--- src/rtl/logic_sel_pkg.sv ---
// Shared definitions for logic_op_selector: operation encoding and the
// per-beat result function. Optional feature macro: LOGIC_SEL_POPCOUNT_EN.
package logic_sel_pkg;

  // Widest operand apply_op can process; callers zero-extend and truncate.
  localparam int unsigned OP_MAX_W = 64;

  typedef logic [OP_MAX_W-1:0] op_word_t;

  typedef enum logic [2:0] {
    OP_OR       = 3'd0,
    OP_AND      = 3'd1,
    OP_XOR      = 3'd2,
    OP_NAND     = 3'd3,
    OP_NOR      = 3'd4,
    OP_ACC_LOAD = 3'd5,
    OP_ACC_OR   = 3'd6,
    OP_ACC_AND  = 3'd7
  } op_e;

  // Result of one beat. For the accumulator ops the same value is also the
  // accumulator's next value. Bits above the caller's width are don't-care.
  function automatic op_word_t apply_op(op_e op, op_word_t a, op_word_t b, op_word_t acc);
    op_word_t r;
    r = '0;
    case (op)
      OP_OR:       r = a | b;
      OP_AND:      r = a & b;
      OP_XOR:      r = a ^ b;
      OP_NAND:     r = ~(a & b);
      OP_NOR:      r = ~(a | b);
      OP_ACC_LOAD: r = a;
      OP_ACC_OR:   r = acc | a;
      OP_ACC_AND:  r = acc & a;
      default:     r = '0;
    endcase
    return r;
  endfunction

endpackage

--- src/rtl/logic_sel_fifo.sv ---
// Synchronous FIFO with occupancy count. rdata_o shows the head entry and,
// while empty, keeps showing the most recently popped entry (0 after reset).
module logic_sel_fifo #(
  parameter int unsigned WIDTH = 8,
  parameter int unsigned DEPTH = 4
) (
  input  logic                     clk,
  input  logic                     rst,
  input  logic                     push_i,
  input  logic                     pop_i,
  input  logic [WIDTH-1:0]         wdata_i,
  output logic [WIDTH-1:0]         rdata_o,
  output logic                     full_o,
  output logic                     empty_o,
  output logic [$clog2(DEPTH):0]   count_o
);
  import logic_sel_pkg::*;

  localparam int unsigned AW = $clog2(DEPTH);

  logic [WIDTH-1:0] mem_q [DEPTH];
  logic [AW-1:0]    wr_ptr_q, rd_ptr_q;
  logic [AW:0]      count_q, count_d;
  logic [WIDTH-1:0] hold_q;
  logic             push_ok, pop_ok;

  assign full_o  = (count_q == (AW+1)'(DEPTH));
  assign empty_o = (count_q == '0);
  assign push_ok = push_i & ~full_o;
  assign pop_ok  = pop_i & ~empty_o;
  assign count_o = count_q;
  assign rdata_o = empty_o ? hold_q : mem_q[rd_ptr_q];

  // Occupancy next state; a simultaneous push and pop leaves it unchanged.
  always_comb begin
    count_d = count_q;
    case ({push_ok, pop_ok})
      2'b10:   count_d = count_q + 1'b1;
      2'b01:   count_d = count_q - 1'b1;
      default: count_d = count_q;
    endcase
  end

  // Storage array; contents need no reset since count gates visibility.
  always_ff @(posedge clk) begin
    if (push_ok) mem_q[wr_ptr_q] <= wdata_i;
  end

  // Pointers (wrap naturally, DEPTH is a power of two), count and hold register.
  always_ff @(posedge clk) begin
    if (rst) begin
      wr_ptr_q <= '0;
      rd_ptr_q <= '0;
      count_q  <= '0;
      hold_q   <= '0;
    end else begin
      if (push_ok) wr_ptr_q <= wr_ptr_q + 1'b1;
      if (pop_ok) begin
        rd_ptr_q <= rd_ptr_q + 1'b1;
        hold_q   <= mem_q[rd_ptr_q];
      end
      count_q <= count_d;
    end
  end

endmodule

--- src/rtl/logic_op_selector.sv ---
// Registered bitwise-op selector with accumulator and DEPTH-entry output FIFO.
// Optional feature macro: LOGIC_SEL_POPCOUNT_EN adds pop_cnt, carried through
// the FIFO alongside each result. WIDTH is limited to 64 bits.
module logic_op_selector #(
  parameter int unsigned WIDTH = 8,
  parameter int unsigned DEPTH = 4
) (
  input  logic                       clk,
  input  logic                       rst,
  input  logic                       in_valid,
  output logic                       in_ready,
  input  logic [WIDTH-1:0]           a,
  input  logic [WIDTH-1:0]           b,
  input  logic [2:0]                 op,
  input  logic                       acc_clr,
  output logic                       out_valid,
  input  logic                       out_ready,
  output logic [WIDTH-1:0]           result,
`ifdef LOGIC_SEL_POPCOUNT_EN
  output logic [$clog2(WIDTH+1)-1:0] pop_cnt,
`endif
  output logic [$clog2(DEPTH):0]     count
);
  import logic_sel_pkg::*;

`ifdef LOGIC_SEL_POPCOUNT_EN
  localparam int unsigned PCW = $clog2(WIDTH+1);
  localparam int unsigned EW  = WIDTH + PCW;
`else
  localparam int unsigned EW  = WIDTH;
`endif

  logic [WIDTH-1:0] acc_q, acc_d;
  logic [WIDTH-1:0] res;
  logic             accept, pop, full, empty;
  logic [EW-1:0]    entry_in, entry_out;
  op_e              op_sel;

  assign op_sel    = op_e'(op);
  assign res       = WIDTH'(apply_op(op_sel, op_word_t'(a), op_word_t'(b), op_word_t'(acc_q)));
  assign in_ready  = ~full;
  assign out_valid = ~empty;
  assign accept    = in_valid & in_ready;
  assign pop       = out_valid & out_ready;

`ifdef LOGIC_SEL_POPCOUNT_EN
  logic [PCW-1:0] res_pc;

  // Number of set bits in this beat's result.
  always_comb begin
    res_pc = '0;
    for (int unsigned i = 0; i < WIDTH; i++) res_pc = res_pc + PCW'(res[i]);
  end

  assign entry_in = {res_pc, res};
  assign pop_cnt  = entry_out[EW-1:WIDTH];
`else
  assign entry_in = res;
`endif

  assign result = entry_out[WIDTH-1:0];

  // Accumulator next state: clear wins; the beat's result used the old value.
  always_comb begin
    acc_d = acc_q;
    if (acc_clr) begin
      acc_d = '0;
    end else if (accept && (op_sel inside {OP_ACC_LOAD, OP_ACC_OR, OP_ACC_AND})) begin
      acc_d = res;
    end
  end

  // Accumulator register.
  always_ff @(posedge clk) begin
    if (rst) acc_q <= '0;
    else     acc_q <= acc_d;
  end

  logic_sel_fifo #(
    .WIDTH (EW),
    .DEPTH (DEPTH)
  ) u_fifo (
    .clk     (clk),
    .rst     (rst),
    .push_i  (accept),
    .pop_i   (pop),
    .wdata_i (entry_in),
    .rdata_o (entry_out),
    .full_o  (full),
    .empty_o (empty),
    .count_o (count)
  );

endmodule
--- config.mk ---
export PLATFORM = ihp-sg13g2
export DESIGN_NAME = logic_op_selector
export DESIGN_NICKNAME = d
export VERILOG_FILES = /design/src/rtl/logic_sel_pkg.sv /design/src/rtl/logic_sel_fifo.sv /design/src/rtl/logic_op_selector.sv
export SDC_FILE = /design/constraint.sdc
export NUM_CORES = 1
export LEC_CHECK = 0
export ABC_AREA = 0
export BUFFER_PORTS_ARGS = -buffer_cell sg13g2_buf_2
export CAP_MARGIN = 10
export CORE_ASPECT_RATIO = 1.25
export CORE_MARGIN = 18
export CORE_UTILIZATION = 40
export DETAILED_ROUTE_END_ITERATION = 10
export GPL_ROUTABILITY_DRIVEN = 0
export SYNTH_ARGS = -nofsm -noshare
export SYNTH_HDL_FRONTEND = slang
export SYNTH_HIERARCHICAL = 1
export SYNTH_SLANG_ARGS = --single-unit
--- constraint.sdc ---
create_clock -name clk -period 1.55 [get_ports clk]
set_input_delay 0.155 -clock clk [delete_from_list [all_inputs] [get_ports clk]]
set_output_delay 0.155 -clock clk [all_outputs]
set_load 0.05 [all_outputs]
Word-level counts from Yosys, hierarchy flattened
Memory sizes are Yosys's and may differ from the RTL's. A register that Yosys moved wholly into a read port is not among the register bits.
Index checks and enable logic that the tools add are counted.
{"block": "totals", "register_bits": 23, "latchBits": 0, "mem_bits_rw": 32, "rom_bits": 0, "input_bits": 24, "out_inout_bits": 13, "word_cells": 46, "memories": 1}
{"block": "classes", "add_sub_neg": 4, "mul": 0, "div": 0, "n_lt_le_gt_ge": 0, "eq_ne": 10, "shifts": 0, "n_mux": 7, "n_bitwise": 13, "reduce_logical": 6}
{"memory": "u_fifo.mem_q", "depth": 4, "width": 8, "read_ports": 1, "rd_clocked_by_memory_dff": 1, "write_ports": 1, "line_no": "logic_sel_fifo.sv:21", "rtl": "logic [WIDTH-1:0] mem_q [DEPTH];"}
{"cell": "$pmux W8 S8", "count": 1}
{"cell": "$and A8 B8 Y8", "count": 2}
{"cell": "$not A8 Y8", "count": 2}
{"cell": "$or A8 B8 Y8", "count": 2}
{"cell": "$eq A3 B3 Y1 const B", "count": 5}
{"cell": "$mux W8", "count": 1}
{"cell": "$xor A8 B8 Y8", "count": 1}
{"cell": "$eq A3 B2 Y1 const B", "count": 2}
{"cell": "$logic_not A3 Y1", "count": 2}
{"cell": "$pmux W3 S2", "count": 1}
{"cell": "$add A2 B1 Y2 const B", "count": 2}
{"cell": "$and A1 B1 Y1", "count": 4}
{"cell": "$mux W2", "count": 2}
{"cell": "$add A3 B1 Y3 const B", "count": 1}
{"cell": "$eq A3 B1 Y1 const B", "count": 1}
{"cell": "$reduce_bool A3 Y1", "count": 1}
{"cell": "$sub A3 B1 Y3 const B", "count": 1}
{"cell": "$eq A2 B1 Y1 const B", "count": 1}
{"cell": "$eq A2 B2 Y1 const B", "count": 1}
{"cell": "$mux W1", "count": 2}
{"cell": "$not A1 Y1", "count": 2}
{"cell": "$reduce_bool A2 Y1", "count": 1}
{"cell": "$reduce_or A2 Y1", "count": 1}
{"cell": "$logic_and A1 B1 Y1", "count": 1}

Logic depth before layout (Yosys ltp)
Gate-level depths: netlist of run 1.
{"block": "logic_depth", "depth_word": 6, "depth_mapped": 8, "ltp_nobuf": 7}

By module
Netlist of run 1, hierarchy kept.
{"mod": "logic_sel_fifo", "n_inst": 1, "cells_each": 173, "area_per_inst_um2": 4113.2, "seq_area_each_um2": 2400.5}
{"mod": "logic_op_selector", "n_inst": 1, "cells_each": 151, "area_per_inst_um2": 1790.5, "seq_area_each_um2": 391.9}

Worst setup path after synthesis of run 1
OpenSTA, ideal clock, no wires.
{"block": "synth_path", "path_kind": "register to register", "start": "reg u_fifo.count_q[0], in the netlist u_fifo/count_o[0]", "end": "mem u_fifo.mem_q[3][0]", "arrival_ns": 1.317, "t_required_ns": 1.427, "slack_ns": 0.110, "path_stages_with_launch": 7, "n_path_buf": 0, "path_cell_list": "dfrbpq_1 nor2_2 and2_2 nor2b_2 inv_1 nor4_2 mux2_1"}
{"block": "synth_via", "elab_chain_cells": 6}
{"item": "start: declaration", "line_no": "logic_sel_fifo.sv:23", "rtl": "logic [AW:0] count_q, count_d;"}
{"item": "start signal: assignment", "line_no": "logic_sel_fifo.sv:62", "rtl": "count_q <= count_d;"}
{"item": "$eq A3 B3 Y1", "line_no": "logic_sel_fifo.sv:27", "rtl": "assign full_o = (count_q == (AW+1)'(DEPTH));"}
{"item": "named net full", "line_no": "logic_op_selector.sv:35", "rtl": "logic accept, pop, full, empty;"}
{"item": "$not A1 Y1", "line_no": "logic_op_selector.sv:41", "rtl": "assign in_ready = ~full;"}
{"item": "$and A1 B1 Y1", "line_no": "logic_op_selector.sv:43", "rtl": "assign accept = in_valid & in_ready;"}
{"item": "named net accept", "line_no": "logic_op_selector.sv:35"}
{"item": "$and A1 B1 Y1", "line_no": "logic_sel_fifo.sv:29", "rtl": "assign push_ok = push_i & ~full_o;"}
{"item": "$mux W1", "line_no": "logic_sel_fifo.sv:46", "rtl": "if (push_ok) mem_q[wr_ptr_q] <= wdata_i;"}
{"item": "$mux W1 (not written as such)", "line_no": "logic_sel_fifo.sv:46"}
{"item": "end: declaration", "line_no": "logic_sel_fifo.sv:21"}
The timed path passes the listed nets, and every way through them passes these cells.

Worst setup path after layout of run 1
{"block": "layout_path", "start": "reg u_fifo.count_q[2], in the netlist u_fifo/count_o[2]", "end": "out result[5]"}
{"block": "layout_via", "elab_chain_cells": 2}
{"item": "$logic_not A3 Y1", "line_no": "logic_sel_fifo.sv:28", "rtl": "assign empty_o = (count_q == '0);"}
{"item": "named net empty", "line_no": "logic_op_selector.sv:35"}
{"item": "$mux W8", "line_no": "logic_sel_fifo.sv:32", "rtl": "assign rdata_o = empty_o ? hold_q : mem_q[rd_ptr_q];"}
{"item": "end: declaration", "line_no": "logic_op_selector.sv:18", "rtl": "output logic [WIDTH-1:0] result,"}
The timed path passes the listed nets, and every way through them passes these cells.

==> results.sh, run 1 <==
export IMPL_fp_dieH_um=171.8
export IMPL_tightestPinTransition_ps=339.2
export IMPL_use_metal2_pct=15.57
export IMPL_p_per_area_nw_per_um2=633.8
export IMPL_wl_metal3_um=4679
export IMPL_dp_slack_ps=136.2
export IMPL_clk_latency_ps=330
export IMPL_final_seq_area_um2=2796
export IMPL_hp_start="rst"
export IMPL_grt_use_metal4_pct=0
export IMPL_ir_drop_mv=10.97
export IMPL_grtUsageTotal_pct=6.166
export IMPL_placement_rows=35
export IMPL_diodes=0
export IMPL_cts_path_max_buffers=2
export IMPL_tap_cell_count=0
export IMPL_rsz0062_at_grt="false"
export IMPL_criticalPathCategory="reg2out"
export IMPL_p_total_w=0.004464
export IMPL_reg2regPathDepth=8
export IMPL_synthToLayoutAreaGrowth_pct=19.30
export IMPL_layout_common_cells="tiehi, dfrbpq_1, buf_2"
export IMPL_synthTopCellsByArea="dfrbpq_1, mux2_1, mux4_1"
export IMPL_finClkSkew_ps=3.410
export IMPL_slew_headroom_pct=86.47
export IMPL_syn_area_um2=5904
export IMPL_grt_pass1_vias=2693
export IMPL_maxCapViolCount=0
export IMPL_cts_tree="built"
export IMPL_portBuffers=36
export IMPL_post_route_period_util_pct=92.03
export IMPL_fin_cells=444
export IMPL_grt_max_degree=17
export IMPL_min_to="u_fifo/hold_q[0]"
export IMPL_clk_pin_slew_ps=30
export IMPL_hold_viol=0
export IMPL_dieArea_um2=24860
export IMPL_dp_cells=420
export IMPL_multiInputGateArea_um2=2823
export IMPL_setup_tns_final_ps=0
export IMPL_die_x_um=144.7
export IMPL_worst_slack_ps=123.5
export IMPL_drt_initial_drc_count=140
export IMPL_drc=0
export IMPL_grt_pass1_wl_um=17080
export IMPL_path_max_fanout=8
export IMPL_hold_class="in2reg"
export IMPL_drv_fanout=1
export IMPL_status="finished, violations left"
export IMPL_worstReg2RegEnd="u_fifo/mem_q[0][6]"
export IMPL_ios=37
export IMPL_numCtsBuffers=17
export IMPL_max_freq_ghz=0.7010
export IMPL_gr_total_overflow=0
export IMPL_yosys_warnings=4
export IMPL_synth_seq_cells=57
export IMPL_yosysSeqAreaShare_pct=47.30
export IMPL_setup_violations=0
export IMPL_htreeDepth=4
export IMPL_rrSetupSlack_ps=180
export IMPL_ys_types=33
export IMPL_r2r_start="u_fifo/count_o[0]"
export IMPL_routedWlPerCell_um=23.51
export IMPL_yosysTopAreaCell="dfrbpq_1"
export IMPL_cts_root_buf="buf_4"
export IMPL_hold_depth=2
export IMPL_grt_antenna_before_repair=0
export IMPL_via_per_inst=5.815
export IMPL_first_pass_iters=4
export IMPL_layout_commonest_cell="tiehi"
export IMPL_start_util_pct=41.32
export IMPL_leakage_nw=484.1
export IMPL_wl_metal4_um=420
export IMPL_via_count=2582
export IMPL_cts_sinks=57
export IMPL_fillers=857
export IMPL_drive_above_1_share_pct=16.44
export IMPL_wl_um=10440
export IMPL_hold_ws_ps=34.02
export IMPL_fin_crit_ps=1427
export IMPL_syn_inst=324
export IMPL_grt_util_metal3_pct=9.880
export IMPL_ys_flop_type="dfrbpq_1"
export IMPL_violations="fanout limit"
export IMPL_busiest_layer="Metal2"
export IMPL_cp_end_kind="output pin"
export IMPL_maxSlewViolCount=0
export IMPL_critPathLaunchType="flop"
export IMPL_core_area_um2=14290
export IMPL_nNetsFinal=463
export IMPL_dp_hpwl_um=7889
export IMPL_wl_metal2_um=5337
export IMPL_crit_arrival_ps=1270
export IMPL_ctsHoldBuffers=0
export IMPL_antenna_left=0
export IMPL_avgSynthCellArea_um2=18.22
export IMPL_synth_top_area_share_pct=47.30
export IMPL_cts_setup_buffers=0
export IMPL_cp_data_required_time_ps=1390
-- power by group --
part | switching, W | total, W | internal, W
clock | 0.000438 | 0.00123 | 0.000789
combinational | 0.000332 | 0.000685 | 0.000352
sequential | 0.000118 | 0.00255 | 0.00243
total | 0.000888 | 0.00446 | 0.00358
-- cell families (layout without fill, tap and decap cells) --
family	count (synthesis)	count (layout)	synth area share (%)
and+or+nand+nor	112	112	16.84
AOI/OAI and AO/OA	70	70	11.86
DFF	57	57	47.30
muxes	49	49	17.76
buffers and inverters	29	94	4.764
xor gates and xnor gates	5	5	1.229
other	2	57	0.2459
-- sequential cells by signal, summed over array words and instances, names as in the netlist, named ones only --
name / count
u_fifo/mem_q: 32
acc_q: 8
u_fifo/hold_q: 8
u_fifo/count_o: 3
u_fifo/rd_ptr_q: 2
u_fifo/wr_ptr_q: 2
-- worst max path at each step --
stage | startpoint | end | slack (ps) | cells after the start
after detailed placement | u_fifo/count_o[1] | u_fifo/mem_q[1][7] | 140 | 8
after CTS | u_fifo/count_o[2] | result[5] | 50 | 5
after global placement | u_fifo/count_o[1] | u_fifo/mem_q[1][5] | 210 | 8
after floorplan | u_fifo/count_o[0] | u_fifo/mem_q[3][0] | 110 | 6
final | u_fifo/count_o[2] | result[5] | 120 | 5
after global routing | u_fifo/count_o[2] | result[5] | 7 | 5
-- synthesized netlist by cell type, types with 2 or more instances --
cell type / number
o21ai_1: 30
dfrbpq_1: 57
nor2_2: 4
xnor2_1: 5
a221oi_1: 7
nand3_1: 19
nor2b_2: 2
a22oi_1: 8
or2_1: 9
nand4_1: 2
inv_1: 10
buf_8: 2
nand2_1: 36
mux4_1: 8
a21oi_1: 22
nor2b_1: 13
nand3b_1: 4
buf_2: 6
nor2_1: 9
nor3_1: 5
tiehi: 2
mux2_1: 41
a21o_1: 2
nand2b_1: 3
buf_1: 9
or3_1: 2
-- critical path, cell delays in order (launching register included) --
cell	delay [ps]
dfrbpq_2	230
nor3_2	120
buf_2	130
buf_2	150
mux2_1	180
buf_2	140
-- layout make-up --
type | instances | area share [%]
multi-input combinational | 236 | 40.08
sequential | 57 | 39.70
timing repair buffer | 60 | 7.470
tie | 57 | 5.873
clock buffer | 17 | 5.564
inverter | 10 | 0.7728
clock inverter | 7 | 0.5410
-- through the flow --
step	util [%]	area [um^2]
6_report	49.30	7044
5_1_grt	49.30	7044
3_3_place_gp	46.12	6590
3_5_place_dp	46.12	6590
4_1_cts	49.21	7031
2_1_floorplan	-	6303
-- routing by layer --
layer / part of all wire [%] / vias to the layer above
Metal1: - / 1392
Metal2: 51 / 1132
Metal5: 0 / -
Metal4: 4.0 / 0
Metal3: 45 / 58
-- what timing repair did --
| item | 4_1_cts | 5_1_grt |
|---|---|---|
| setup endpoints to repair | 7 | 26 |
| gates resized for setup | 3 | 5 |
| hold endpoints to repair | 0 | 0 |
No activity file was read; power rests on OpenSTA's default activity.
==> run 2: changes to the inputs <==
Settings changed: MAX_ROUTING_LAYER set to Metal4.
==> run 2 against run 1 <==
Net effect: the run still ends with fanout limit unresolved; non-clock buffer count stayed put; clock power hardly changed; first-iteration DRC count is 7.1% higher; combinational power hardly changed.
==> results.sh, run 2 (synthesized netlist as in run 1, its figures left out) <==
export IMPL_crit_chain="nor3_2 -> buf_2 -> buf_2 -> mux2_1 -> buf_2"
export IMPL_path_max_fanout=8
export IMPL_maxCapViolCount=0
export IMPL_htreeDepth=4
export IMPL_cp_end_kind="output pin"
export IMPL_hold_class="in2reg"
export IMPL_grt_pass1_wl_um=17180
export IMPL_slowest_stage="dfrbpq_2"
export IMPL_wl_um=10410
export IMPL_final_seq_area_um2=2796
export IMPL_ctsResizeCount=3
export IMPL_leakage_nw=484.1
export IMPL_clk_pin_slew_ps=30
export IMPL_portBuffers=36
export IMPL_ios=37
export IMPL_start_util_pct=41.32
export IMPL_dp_hpwl_um=7889
export IMPL_crit_top_cell="buf_2"
export IMPL_wl_metal4_um=441
export IMPL_tap_cell_count=0
export IMPL_fin_crit_ps=1426
export IMPL_cts_tree="built"
export IMPL_drt_initial_drc_count=150
export IMPL_crit_family="buffers and inverters"
export IMPL_multiInputGateArea_um2=2823
export IMPL_cts_sinks=57
export IMPL_synthToLayoutAreaGrowth_pct=19.30
export IMPL_dp_slack_ps=136.2
export IMPL_setup_violations=0
export IMPL_drive_above_1_share_pct=16.44
export IMPL_p_per_area_nw_per_um2=633.7
export IMPL_wl_metal3_um=4666
export IMPL_violations="fanout limit"
export IMPL_path_buf_inv=3
export IMPL_rrSetupSlack_ps=190
export IMPL_critPathLaunchType="flop"
export IMPL_rsz0062_at_grt="false"
export IMPL_dieArea_um2=24860
export IMPL_largest_reg_flops=32
export IMPL_fp_dieH_um=171.8
export IMPL_fillers=857
export IMPL_antenna_left=0
export IMPL_cts_path_max_buffers=2
export IMPL_via_per_inst=5.818
export IMPL_tightestPinTransition_ps=361.2
export IMPL_status="finished, violations left"
export IMPL_placement_rows=35
export IMPL_grtUsageTotal_pct=8.650
export IMPL_maxSlewViolCount=0
export IMPL_core_area_um2=14290
export IMPL_crit_arrival_ps=1270
export IMPL_via_count=2583
export IMPL_layout_commonest_cell="tiehi"
export IMPL_hold_viol=0
export IMPL_layout_common_cells="tiehi, dfrbpq_1, buf_2"
export IMPL_regMostFlops="u_fifo/mem_q"
export IMPL_ctsHoldBuffers=0
export IMPL_grt_max_degree=17
export IMPL_clk_latency_ps=330
export IMPL_drv_fanout=1
export IMPL_setup_tns_final_ps=0
export IMPL_routedWlPerCell_um=23.44
export IMPL_ir_drop_mv=10.96
export IMPL_nNetsFinal=463
export IMPL_grt_antenna_before_repair=0
export IMPL_diodes=0
export IMPL_slew_headroom_pct=85.60
export IMPL_gr_total_overflow=0
export IMPL_drc=0
export IMPL_worst_slack_ps=123.5
export IMPL_post_route_period_util_pct=92.03
export IMPL_first_pass_iters=4
export IMPL_cts_root_buf="buf_4"
export IMPL_cp_data_required_time_ps=1390
export IMPL_criticalPathCategory="reg2out"
export IMPL_finClkSkew_ps=3.445
export IMPL_numCtsBuffers=17
export IMPL_max_freq_ghz=0.7010
export IMPL_reg_top3="u_fifo/mem_q (32), acc_q (8), u_fifo/hold_q (8)"
export IMPL_cts_setup_buffers=0
export IMPL_grt_pass1_vias=2704
export IMPL_slowest_delay_ps=230
export IMPL_wl_metal2_um=5299
export IMPL_die_x_um=144.7
[run 2: worst reg2reg max path, stage delays in order, from the launching register on]
cell and delay, ps:
dfrbpq_1 230, nor2_2 70, and2_2 110, nor2b_2 100
inv_1 80, a21oi_2 150, nand3_1 110, buf_1 210
mux2_1 180
[run 2: per-stage QoR]
stage	cells	cell area (um^2)	hold WS [ps]	total power, W	utilization [%]
after floorplan	379	6303	207.7	0.003069	-
after global placement	420	6590	285.8	0.003239	46.12
after detailed placement	420	6590	290.3	0.003259	46.12
after CTS	444	7031	26.88	0.004506	49.21
after global routing	444	7044	16.32	0.004670	49.30
final	444	7044	29.97	0.004464	49.30
[run 2: final timing paths]
check	endpoint	depth (start not counted)	startpoint
max	result[5]	5	u_fifo/count_o[2]
min	u_fifo/hold_q[1]	2	rst
max reg2reg	u_fifo/mem_q[0][7]	8	u_fifo/count_o[0]
min reg2reg	acc_q[0]	2	acc_q[0]
[run 2: where the power goes]
group / switching, W / internal, W
clock: 0.000439 / 0.000789
combinational: 0.000331 / 0.000352
sequential: 0.000118 / 0.00243
[run 2: area by class of cell]
type,count,area share [%]
clock buffers,17,5.564
clock inverters,7,0.5410
inverters,10,0.7728
multi-input cells,236,40.08
flip-flops and latches,57,39.70
tie cells,57,5.873
repair buffers,60,7.470
[run 2: metal layers]
metal	up-vias	share of wire, %	global-route usage [%]
Metal1	1391	-	-
Metal2	1131	51	15.68
Metal3	61	45	9.825
Metal4	0	4.2	0
Metal5	-	0	-
==> run 3: changes to the inputs <==
Clock period 1.55 ns to 1.75 ns, I/O delays scaled along.
==> run 3 against run 2 <==
Net effect: wire length down 7.0%; clock power is 13% lower; clock-buffer cell count unchanged; power down 12%; sequential cell count did not move; sequential share of layout area is 0.12 points higher; the flow still finishes with violations (fanout limit); combinational power is 12% lower.
==> results.sh, run 3 (synthesized netlist as in run 1, its figures left out) <==
export IMPL_cp_end_kind="output pin"
export IMPL_grtUsageTotal_pct=8.089
export IMPL_r2r_start="u_fifo/count_o[1]"
export IMPL_grt_util_metal3_pct=9.101
export IMPL_placement_rows=35
export IMPL_reg_top3="u_fifo/mem_q (32), acc_q (8), u_fifo/hold_q (8)"
export IMPL_maxCapViolCount=0
export IMPL_clk_pin_slew_ps=30
export IMPL_nNetsFinal=463
export IMPL_post_route_period_util_pct=92.56
export IMPL_dieArea_um2=24860
export IMPL_ctsHoldBuffers=0
export IMPL_tap_cell_count=0
export IMPL_max_freq_ghz=0.6174
export IMPL_drv_fanout=1
export IMPL_core_area_um2=14290
export IMPL_p_total_w=0.003937
export IMPL_leakage_nw=488.6
export IMPL_worstReg2RegEnd="u_fifo/mem_q[1][5]"
export IMPL_cts_tree="built"
export IMPL_antenna_left=0
export IMPL_via_per_inst=5.703
export IMPL_crit_family="multiplexers"
export IMPL_status="finished, violations left"
export IMPL_path_buf_inv=1
export IMPL_hold_class="in2reg"
export IMPL_cts_root_buf="buf_4"
export IMPL_drive_above_1_share_pct=14.64
export IMPL_cts_sinks=57
export IMPL_grt_max_degree=17
export IMPL_hold_depth=2
export IMPL_busiest_layer="Metal2"
export IMPL_largest_reg_flops=32
export IMPL_path_max_fanout=8
export IMPL_grt_antenna_before_repair=0
export IMPL_first_pass_iters=4
export IMPL_reg2regPathDepth=8
export IMPL_ir_drop_mv=4.735
export IMPL_regMostFlops="u_fifo/mem_q"
export IMPL_fp_dieH_um=171.8
export IMPL_die_x_um=144.7
export IMPL_start_util_pct=41.32
export IMPL_finClkSkew_ps=2.915
export IMPL_cts_path_max_buffers=2
export IMPL_grt_use_metal4_pct=0.05738
export IMPL_slowest_stage="dfrbpq_1"
export IMPL_synthToLayoutAreaGrowth_pct=18.78
export IMPL_grt_pass1_vias=2669
export IMPL_fin_cells=444
export IMPL_diodes=0
export IMPL_portBuffers=36
export IMPL_rsz0062_at_grt="false"
export IMPL_dp_hpwl_um=7636
export IMPL_crit_chain="mux4_1 -> mux2_1 -> buf_2"
export IMPL_drt_initial_drc_count=112
export IMPL_htreeDepth=4
export IMPL_drc=0
export IMPL_cp_data_required_time_ps=1570
export IMPL_final_util_pct=49.08
export IMPL_fin_crit_ps=1620
export IMPL_criticalPathCategory="reg2out"
export IMPL_maxSlewViolCount=0
export IMPL_crit_arrival_ps=1440
export IMPL_slew_headroom_pct=82.36
export IMPL_routedWlPerCell_um=21.80
export IMPL_cts_setup_buffers=0
export IMPL_grt_pass1_wl_um=16140
export IMPL_critPathLaunchType="flop"
export IMPL_ios=37
export IMPL_p_per_area_nw_per_um2=561.4
export IMPL_numCtsBuffers=17
export IMPL_crit_end="result[1]"
export IMPL_layout_common_cells="dfrbpq_1, tiehi, mux2_1"
export IMPL_rrSetupSlack_ps=270
export IMPL_tightestPinTransition_ps=442.2
export IMPL_setup_tns_final_ps=0
export IMPL_setup_violations=0
export IMPL_path_depth=3
export IMPL_use_metal2_pct=14.73
export IMPL_dp_cells=420
export IMPL_violations="fanout limit"
export IMPL_via_count=2532
export IMPL_slowest_delay_ps=460
export IMPL_hold_viol=0
export IMPL_clk_latency_ps=330
export IMPL_gr_total_overflow=0
export IMPL_wl_um=9681
[run 3: changes by cell type in the layout (fill, tap and decap cells not counted)]
cell	before	now
nor3_2	1	0
buf_2	42	39
dfrbpq_1	55	57
buf_4	3	1
dfrbpq_2	2	0
buf_1	16	21
nor3_1	4	5
[run 3: worst min path at each step]
stage	endpoint	start	slack, ps
2_1_floorplan	u_fifo/hold_q[3]	rst	230
3_3_place_gp	u_fifo/hold_q[2]	u_fifo/hold_q[2]	290
3_5_place_dp	acc_q[7]	acc_q[7]	290
4_1_cts	acc_q[6]	a[6]	50
5_1_grt	acc_q[6]	a[6]	50
6_report	u_fifo/wr_ptr_q[1]	rst	60
[run 3: repair_timing]
item,4_1_cts,5_1_grt
resized for setup,0,2
hold endpoints to repair,0,0
endpoints found under the setup margin,0,7
[run 3: per-stage QoR]
step / setup WS [ps] / hold WS, ps / area (um^2)
floorplan: 310.1 / 227.7 / 6303
global placement: 273.6 / 286.9 / 6579
detailed placement: 266.5 / 291.0 / 6579
CTS: 1.808 / 46.00 / 7009
global route: 0.08449 / 52.11 / 7013
finish: 130.2 / 59.79 / 7013
[run 3: area by class of cell]
type                       count  area (um^2)
clock buffer                  17        391.9
clock inverter                 7        38.10
fill                         835         7276
inverter                      10        54.43
multi-input combinational    236         2816
sequential                    57         2792
tie                           57        413.7
timing repair buffer          60        506.2
[run 3: power breakdown]
| group | internal (W) | switching, W | total, W |
|---|---|---|---|
| Clock | 0.000699 | 0.000374 | 0.00107 |
| Combinational | 0.000310 | 0.000289 | 0.000599 |
| Sequential | 0.00216 | 0.000109 | 0.00226 |
| Total | 0.00316 | 0.000772 | 0.00394 |
[run 3: worst register-to-register path: stages, from the launching register on]
cell and delay, ps:
dfrbpq_1 250, nor2_2 70, and2_2 110, nor2b_2 130, inv_1 100, a21oi_2 150, nand3_1 140, buf_1 220
mux2_1 190
[run 3: metal layers]
layer   vias up  wire length, um
Metal5        -                0
Metal4        0              193
Metal3       40             4369
Metal2     1103             5118
Metal1     1389                -
